[config.mk]
export PLATFORM = ihp-sg13g2
export DESIGN_NAME = uart_oversampled_receiver
export DESIGN_NICKNAME = d
export VERILOG_FILES = /design/src/rtl/uart_oversampled_receiver.sv
export SDC_FILE = /design/constraint.sdc
export NUM_CORES = 1
export LEC_CHECK = 0
export BUFFER_PORTS_ARGS = -buffer_cell sg13g2_buf_2
export CORE_MARGIN = 24
export CORE_UTILIZATION = 35
export CTS_CLUSTER_SIZE = 5
export DETAILED_ROUTE_END_ITERATION = 6
export PLACE_DENSITY = 0.55
export SKIP_LAST_GASP = 1
export SLEW_MARGIN = 20
export SYNTH_ARGS = -nofsm -noshare
export SYNTH_HDL_FRONTEND = slang
export SYNTH_SLANG_ARGS = --single-unit
[constraint.sdc]
create_clock -name clk -period 3.4 [get_ports clk]
set_input_delay 0 -clock clk [delete_from_list [all_inputs] [get_ports clk]]
set_output_delay 0 -clock clk [all_outputs]
set_load 0.005 [all_outputs]
[src/rtl/uart_oversampled_receiver.sv]
// ============================================================================
// uart_oversampled_receiver
//   8-bit UART receiver, 16x oversampled, majority vote, parity and stop check.
//   Revision: 1.0
// ============================================================================
`default_nettype none

module uart_oversampled_receiver #(
    parameter int CLK_DIV    = 27,
    parameter bit PARITY_ODD = 1'b0
) (
    input  logic       clk,
    input  logic       rst_n,
    input  logic       rx_in,
    input  logic       rx_ack,
    output logic [7:0] rx_data,
    output logic       rx_valid,
    output logic       parity_error,
    output logic       stop_error,
    output logic       overrun,
    output logic       busy
);

    typedef enum logic [2:0] {
        S_IDLE   = 3'd0,
        S_START  = 3'd1,
        S_DATA   = 3'd2,
        S_PARITY = 3'd3,
        S_STOP   = 3'd4
    } state_t;

    localparam logic [15:0] TICK_LAST = 16'(CLK_DIV - 1);
    // sample_idx holds the index already reached; the tick taken while it
    // equals N-1 is the sample at index N (entry into START is index 0).
    localparam logic [3:0]  IDX_S7    = 4'd6;
    localparam logic [3:0]  IDX_S8    = 4'd7;
    localparam logic [3:0]  IDX_S9    = 4'd8;
    localparam logic [3:0]  IDX_LAST  = 4'd15;

    state_t      state;
    logic        sync1;
    logic        sync2;
    logic [15:0] tick_cnt;
    logic [3:0]  sample_idx;
    logic [2:0]  bit_cnt;
    logic [7:0]  shift_reg;
    logic        s7;
    logic        s8;
    logic        par_err_r;
    logic        tick;
    logic        vote;

    assign tick = (state != S_IDLE) && (tick_cnt == TICK_LAST);
    assign vote = (s7 & s8) | (s7 & sync2) | (s8 & sync2);
    assign busy = (state != S_IDLE);

    always_ff @(posedge clk or negedge rst_n) begin
        if (!rst_n) begin
            state        <= S_IDLE;
            sync1        <= 1'b1;
            sync2        <= 1'b1;
            tick_cnt     <= 16'd0;
            sample_idx   <= 4'd0;
            bit_cnt      <= 3'd0;
            shift_reg    <= 8'h00;
            s7           <= 1'b1;
            s8           <= 1'b1;
            par_err_r    <= 1'b0;
            rx_data      <= 8'h00;
            rx_valid     <= 1'b0;
            parity_error <= 1'b0;
            stop_error   <= 1'b0;
            overrun      <= 1'b0;
        end else begin
            sync1 <= rx_in;
            sync2 <= sync1;

            if (state == S_IDLE || tick) begin
                tick_cnt <= 16'd0;
            end else begin
                tick_cnt <= tick_cnt + 16'd1;
            end

            // Plain acknowledge; a frame update below takes precedence.
            if (rx_ack && rx_valid) begin
                rx_valid <= 1'b0;
                overrun  <= 1'b0;
            end

            case (state)
                S_IDLE: begin
                    if (!sync2) begin
                        state      <= S_START;
                        sample_idx <= 4'd0;
                        bit_cnt    <= 3'd0;
                    end
                end
                default: begin
                    if (tick) begin
                        sample_idx <= sample_idx + 4'd1;
                        if (sample_idx == IDX_S7) s7 <= sync2;
                        if (sample_idx == IDX_S8) s8 <= sync2;

                        if (sample_idx == IDX_S9) begin
                            case (state)
                                S_START: begin
                                    if (vote) state <= S_IDLE;
                                end
                                S_DATA: begin
                                    shift_reg <= {vote, shift_reg[7:1]};
                                end
                                S_PARITY: begin
                                    par_err_r <= vote != ((^shift_reg) ^ PARITY_ODD);
                                end
                                S_STOP: begin
                                    rx_data      <= shift_reg;
                                    parity_error <= par_err_r;
                                    stop_error   <= ~vote;
                                    rx_valid     <= 1'b1;
                                    overrun      <= rx_valid && !rx_ack;
                                    state        <= S_IDLE;
                                end
                                default: ;
                            endcase
                        end

                        if (sample_idx == IDX_LAST) begin
                            case (state)
                                S_START:  state <= S_DATA;
                                S_DATA: begin
                                    bit_cnt <= bit_cnt + 3'd1;
                                    if (bit_cnt == 3'd7) state <= S_PARITY;
                                end
                                S_PARITY: state <= S_STOP;
                                default: ;
                            endcase
                        end
                    end
                end
            endcase
        end
    end

endmodule

`default_nettype wire

==> results of run 1 <==
==> routing by layer <==
layer / wire [um] / vias up / part of all wire
Metal4: 48 / 0 / 0.0074
Metal2: 3450 / 728 / 0.53
Metal3: 2980 / 15 / 0.46
Metal5: 0 / - / 0
Metal1: - / 907 / -
==> cells in the final DEF, fill, tap and decap left out, drive strengths merged, types with 3 or more instances in the layout <==
| master | instances |
|---|---|
| dfrbpq | 51 |
| buf | 38 |
| nor2 | 28 |
| mux2 | 25 |
| inv | 18 |
| xnor2 | 15 |
| nand4 | 13 |
| nand3 | 11 |
| xor2 | 9 |
| nand2 | 8 |
| o21ai | 7 |
| nor4 | 7 |
| nor3 | 6 |
| nand2b | 4 |
| a21oi | 4 |
| nor2b | 3 |
| and2 | 3 |
| a21o | 3 |
| a22oi | 3 |
==> cell type report <==
| class | count | area [sq um] | share of cell area |
|---|---|---|---|
| Multi-Input combinational cell | 157 | 1830 | 0.379 |
| Timing Repair Buffer | 31 | 272 | 0.0563 |
| Clock buffer | 9 | 131 | 0.0270 |
| Sequential cell | 51 | 2500 | 0.517 |
| Clock inverter | 5 | 27.2 | 0.00563 |
| Inverter | 13 | 70.8 | 0.0146 |
==> kinds of logic (layout without fill, tap and decap cells) <==
group	Yosys count	count (layout)	synth area share
xor+xnor	24	24	0.0779
compound gates	17	17	0.0381
flops	51	51	0.559
buf+inv	20	58	0.0313
mux	25	25	0.101
simple gates	91	91	0.192
==> per-stage QoR <==
stage | cell area, sq um | hold WS (ps)
after floorplan | 4470 | 50.8
after global placement | 4640 | 109
after detailed placement | 4640 | 112
after CTS | 4830 | 12.0
after global routing | 4830 | 2.06
final | 4830 | 13.9
==> worst paths after layout <==
kind                             startpoint            to  slack, ps
max in group asynchronous             rst_n   tick_cnt[0]       2880
worst max-delay path            tick_cnt[2]    rx_data[3]       1710
min in group clk                      sync1         sync2        200
worst min-delay path                  rst_n  tick_cnt[15]         10
worst max register to register  tick_cnt[2]    rx_data[3]       1710
worst min register to register        sync1         sync2        200
==> power groups by stage <==
stage	sequential [mW]	clock (mW)	combinational, mW
3_5_place_dp	0.888	0	0.0887
5_1_grt	0.879	0.264	0.102
6_report	0.877	0.232	0.0896
2_1_floorplan	0.881	0	0.0640
3_3_place_gp	0.888	0	0.0881
4_1_cts	0.876	0.242	0.0910
==> critical path, delay by kind of cell, from the launching register on <==
| kind | cells | cell delay [ps] |
|---|---|---|
| buf+inv | 1 | 290 |
| flops | 1 | 220 |
| mux | 1 | 210 |
| simple gates | 3 | 840 |
==> flow_metrics.py, run 1 <==
metrics = {
    "run_status": {
        "status": "completed",
    },
    "pwr": {
        "intPower_uw": 988,
        "p_leak_nw": 494,
        "p_sw_uw": 209,
        "p_seq_frac": 0.732,
        "power_mw": 1.20,
        "p_per_area_nw_per_um2": 248,
        "pwr-share-clk": 0.194,
        "irDropWorstVdd_mv": 1.68,
        "sw_frac_of_total": 0.175,
        "power.share.combinational": 0.075,
    },
    "timing": {
        "tns_ps": 0,
        "final_hold_viol_count": 0,
        "setup_violations": 0,
        "period_share": 0.496,
        "rsz0062_at_grt": "false",
        "setup_slack_ps": 1710,
        "finalClockSkew_ps": 6.06,
        "fin_crit_ps": 1690,
        "slew_headroom": 0.871,
        "report.final.slew_viol_count": 0,
        "drv_fanout": 0,
        "tightest_slew_ps": 324,
        "max_freq_mhz": 593,
    },
    "drt": {
        "wirelength_um": 6470,
        "num_vias": 1650,
        "drt_first_pass_iters": 4,
        "drc_errors": 0,
        "drt_iter0_drc": 110,
        "wl_per_cell_um": 24.3,
        "via_per_inst": 6.20,
        "final_antenna_net_count": 0,
    },
    "worst_setup_path": {
        "crit_path_end_kind": "flip-flop",
        "slowest_delay_ps": 360,
        "crit_chain": "nor4_2 > nand4_1 > nor4_2 > buf_1 > mux2_1",
        "required_ps": 3520,
        "r2r_cells": 5,
        "cpMostUsedCell": "nor4_2",
        "crit_type": "flip-flop to flip-flop",
        "startpoint_type": "flip-flop",
        "worst-path-max-fanout": 8,
        "cp_slowest_cell": "nor4_2",
        "worstPathArrival_ps": 1810,
    },
    "floorplanning": {
        "die_x_um": 161,
        "coreArea_sq_um": 12400,
        "row_count": 29,
        "initial_core_util": 0.362,
        "io_pins": 17,
        "die_height_um": 161,
        "taps": 0,
        "design.die.area_sq_um": 25900,
    },
    "cts": {
        "clock_path_buffers": 2,
        "numCtsBuffers": 9,
        "clk_pin_slew_worst_paths_ps": 50,
        "hold_buffers": 2,
        "clk_latency_ps": 240,
        "cts-root-buf": "buf_4",
        "cts_tree": "done",
        "cts_setup_buffers": 0,
        "htree_levels": 3,
        "clock-sinks": 51,
        "cts_resized": 0,
    },
    "global_routing": {
        "use_metal4": 0,
        "grt_max_degree": 9,
        "grt_overflow": 0,
        "track_usage": 0.0355,
        "use_metal3": 0.0598,
        "top_usage_layer": "Metal2",
        "grt_first_pass_wirelength_um": 10300,
        "antenna_found_initial": 0,
        "grt_pass1_vias": 1676,
        "use_metal2": 0.0848,
    },
    "placed_design": {
        "dp_hpwl_um": 4790,
        "place_ws_ps": 1690,
        "place_congestion": 0.495,
        "portBuffers": 16,
        "dpl.cell_count": 250,
    },
    "worst_hold_path": {
        "hold_path.class": "input port to async pin",
    },
    "yosys": {
        "yosys.area.top_type": "dfrbpq_1",
        "synthTopCellsByArea": "dfrbpq_1, mux2_1, xnor2_1, nor2_1, nand4_1",
        "yosys.cell_types.count": 28,
        "yosysSeqAreaShare": 0.559,
        "synth_fp_nets": 232,
        "synth_cells": 228,
        "avgSynthCellArea_sq_um": 19.6,
        "yosysMostFrequentCell": "dfrbpq_1",
        "synth_flop_cell": "dfrbpq_1",
        "synth_common_cells": "dfrbpq_1, nor2_1, mux2_1",
        "yosys.area.top_type_share": 0.559,
        "ys_ff_latch": 51,
        "yosysWarningCount": 1,
        "netlist_area_sq_um": 4470,
    },
    "final_layout": {
        "finalNetCount": 267,
        "final_cells": 266,
        "fin_util": 0.391,
        "largest_register_ffs": 16,
        "antennaDiodeCount": 0,
        "drive_above_1_share": 0.109,
        "area_growth_pct": 8.08,
        "fill_cells": 750,
    },
    "run": {
        "max-cap-violations": 0,
    },
}
Note: power is estimated with default switching activity, not from simulation.
==> run 2: changes to the inputs <==
ABC_AREA = 1   (was unset)
PLACE_DENSITY = 0.57   (was 0.55)
clock period = 1.49 ns   (was 3.4 ns; I/O delays follow)
==> run 2 against run 1 <==
Net effect: hold slack improved by 180 ps; core utilization is 2.2 points higher; critical path type unchanged; critical endpoint is now tick_cnt[15]; highest routed layer unchanged; critical path depth is 4 higher; clock power grew 130%.
==> flow_metrics.py, run 2 <==
metrics = {
    "run_status": {
        "status": "completed",
    },
    "run": {
        "max-cap-violations": 0,
    },
    "floorplanning": {
        "io_pins": 17,
        "row_count": 28,
        "coreArea_sq_um": 11700,
        "die_x_um": 159,
        "taps": 0,
        "die_height_um": 159,
        "initial_core_util": 0.366,
        "design.die.area_sq_um": 25100,
    },
    "timing": {
        "rsz0062_at_grt": "true",
        "tightest_slew_ps": 219,
        "final_hold_viol_count": 0,
        "max_freq_mhz": 703,
        "tns_ps": 0,
        "report.final.slew_viol_count": 0,
        "drv_fanout": 0,
        "setup_violations": 0,
        "finalClockSkew_ps": 7.25,
        "period_share": 0.954,
        "fin_crit_ps": 1420,
        "slew_headroom": 0.913,
    },
    "cts": {
        "clock-sinks": 51,
        "clock_path_buffers": 2,
        "numCtsBuffers": 9,
        "clk_latency_ps": 230,
        "clk_pin_slew_worst_paths_ps": 50,
        "cts_tree": "done",
        "cts-root-buf": "buf_4",
        "htree_levels": 3,
    },
    "yosys": {
        "yosys.area.top_type": "dfrbpq_1",
        "netlist_area_sq_um": 4280,
        "yosysSeqAreaShare": 0.584,
        "synth_cells": 261,
        "synth_common_cells": "dfrbpq_1, inv_1, nand2_1",
        "avgSynthCellArea_sq_um": 16.4,
        "ys_ff_latch": 51,
        "synth_flop_cell": "dfrbpq_1",
        "yosysWarningCount": 1,
        "synth_fp_nets": 265,
        "synthTopCellsByArea": "dfrbpq_1, nand2_1, o21ai_1, inv_1, nor2_1",
        "yosysMostFrequentCell": "dfrbpq_1",
        "yosys.cell_types.count": 27,
        "yosys.area.top_type_share": 0.584,
    },
    "pwr": {
        "p_leak_nw": 441,
        "power.share.combinational": 0.108,
        "p_sw_uw": 549,
        "intPower_mw": 2.36,
        "p_seq_frac": 0.708,
        "irDropWorstVdd_mv": 5.01,
        "p_per_area_nw_per_um2": 603,
        "pwr-share-clk": 0.184,
        "sw_frac_of_total": 0.189,
    },
    "final_layout": {
        "drive_above_1_share": 0.129,
        "final_cells": 319,
        "antennaDiodeCount": 0,
        "multi_input_area_sq_um": 1520,
        "layout_common_cells": "dfrbpq_1, inv_1, nand2_1, o21ai_1, buf_1",
        "ff_latch_area_sq_um": 2500,
        "area_growth_pct": 12.9,
        "fill_cells": 750,
        "final_common_cell": "dfrbpq_1",
        "largest_register_ffs": 16,
        "finalNetCount": 320,
    },
    "drt": {
        "final_antenna_net_count": 0,
        "drc_errors": 0,
        "wirelength_um": 6580,
        "drt_first_pass_iters": 4,
        "wl_per_cell_um": 20.6,
        "drt_iter0_drc": 70,
        "num_vias": 1819,
        "via_per_inst": 5.70,
    },
    "placed_design": {
        "dp_hpwl_um": 5000,
        "portBuffers": 16,
        "dpl.cell_count": 300,
        "place_congestion": 0.442,
    },
    "global_routing": {
        "grt_max_degree": 9,
        "track_usage": 0.0379,
        "grt_pass1_vias": 1985,
        "antenna_found_initial": 0,
        "grt_overflow": 0,
        "grt_first_pass_wirelength_um": 11300,
    },
    "worst_setup_path": {
        "worst-path-max-fanout": 4,
        "crit_path_end_kind": "flip-flop",
        "required_ps": 1600,
        "crit_type": "flip-flop to flip-flop",
        "startpoint_type": "flip-flop",
        "worstPathArrival_ps": 1530,
    },
    "worst_hold_path": {
        "hold_path.class": "flip-flop to flip-flop",
    },
}
## run 2: path summary, 6_finish.rpt
path / start / cells past startpoint / slack [ps] / endpoint
worst max-delay path: tick_cnt[1] / 9 / 70 / tick_cnt[15]
min in group asynchronous: rst_n / 2 / 380 / bit_cnt[1]
worst min-delay path: sync1 / 0 / 190 / sync2
worst min register to register: sync1 / 0 / 190 / sync2
worst max register to register: tick_cnt[1] / 9 / 70 / tick_cnt[15]
max in group asynchronous: rst_n / 4 / 660 / tick_cnt[0]
## run 2: power by group through the flow
stage	Sequential, mW	Combinational, mW	Clock, mW
2_1_floorplan	2.07	0.207	0
3_3_place_gp	2.08	0.310	0
3_5_place_dp	2.09	0.313	0
4_1_cts	2.06	0.318	0.561
5_1_grt	2.07	0.367	0.615
6_report	2.06	0.315	0.536
## run 2: critical path, stage by stage, from the launching register on
cell and delay (ps):
dfrbpq_1 230, nand2_2 90, nor3_2 100, nand4_1 190
nor3_2 120, nand4_1 190, nor3_2 180, nand2_2 90
nand2b_2 30, nor2b_2 90
## run 2: layer usage
| layer | wire length [um] | share of wire | GRT usage | vias up |
|---|---|---|---|---|
| Metal5 | 0 | 0 | 0 | - |
| Metal1 | - | - | - | 1008 |
| Metal3 | 3040 | 0.46 | 0.0634 | 11 |
| Metal4 | 57 | 0.0087 | 0 | 0 |
| Metal2 | 3490 | 0.53 | 0.0912 | 800 |
## run 2: cells by family after synthesis
| group | synth area share |
|---|---|
| buffers and inverters | 0.0636 |
| multiplexers | 0.00849 |
| flip-flops | 0.584 |
| XOR/XNOR | 0.0305 |
| AO/OA/AOI/OAI | 0.0798 |
| AND/OR/NAND/NOR | 0.233 |
## run 2: timing repair
item / CTS / global route
hold buffers: 2 / 1
hold endpoints to repair: 3 / 5
setup buffers: 0 / 2
setup endpoints to repair: 0 / 8
resized for setup: 0 / 1
## run 2: metrics by stage
| stage | util | total power [mW] | hold WS [ps] | cell area (sq um) | setup slack [ps] |
|---|---|---|---|---|---|
| 6_report | 0.413 | 2.91 | 191 | 4830 | 68.4 |
| 3_5_place_dp | 0.393 | 2.40 | 109 | 4600 | 91.6 |
| 5_1_grt | 0.413 | 3.05 | 200 | 4830 | -52.5 |
| 3_3_place_gp | 0.393 | 2.39 | 110 | 4600 | 96.1 |
| 2_1_floorplan | - | 2.28 | 50.8 | 4280 | 214 |
| 4_1_cts | 0.410 | 2.94 | 2.54 | 4790 | 57.8 |
## run 2: layout make-up
type	instances	area share
sequential	51	0.517
multi-input combinational	162	0.314
timing repair buffer	47	0.0842
inverter	45	0.0515
clock buffer	9	0.0271
clock inverter	5	0.00564
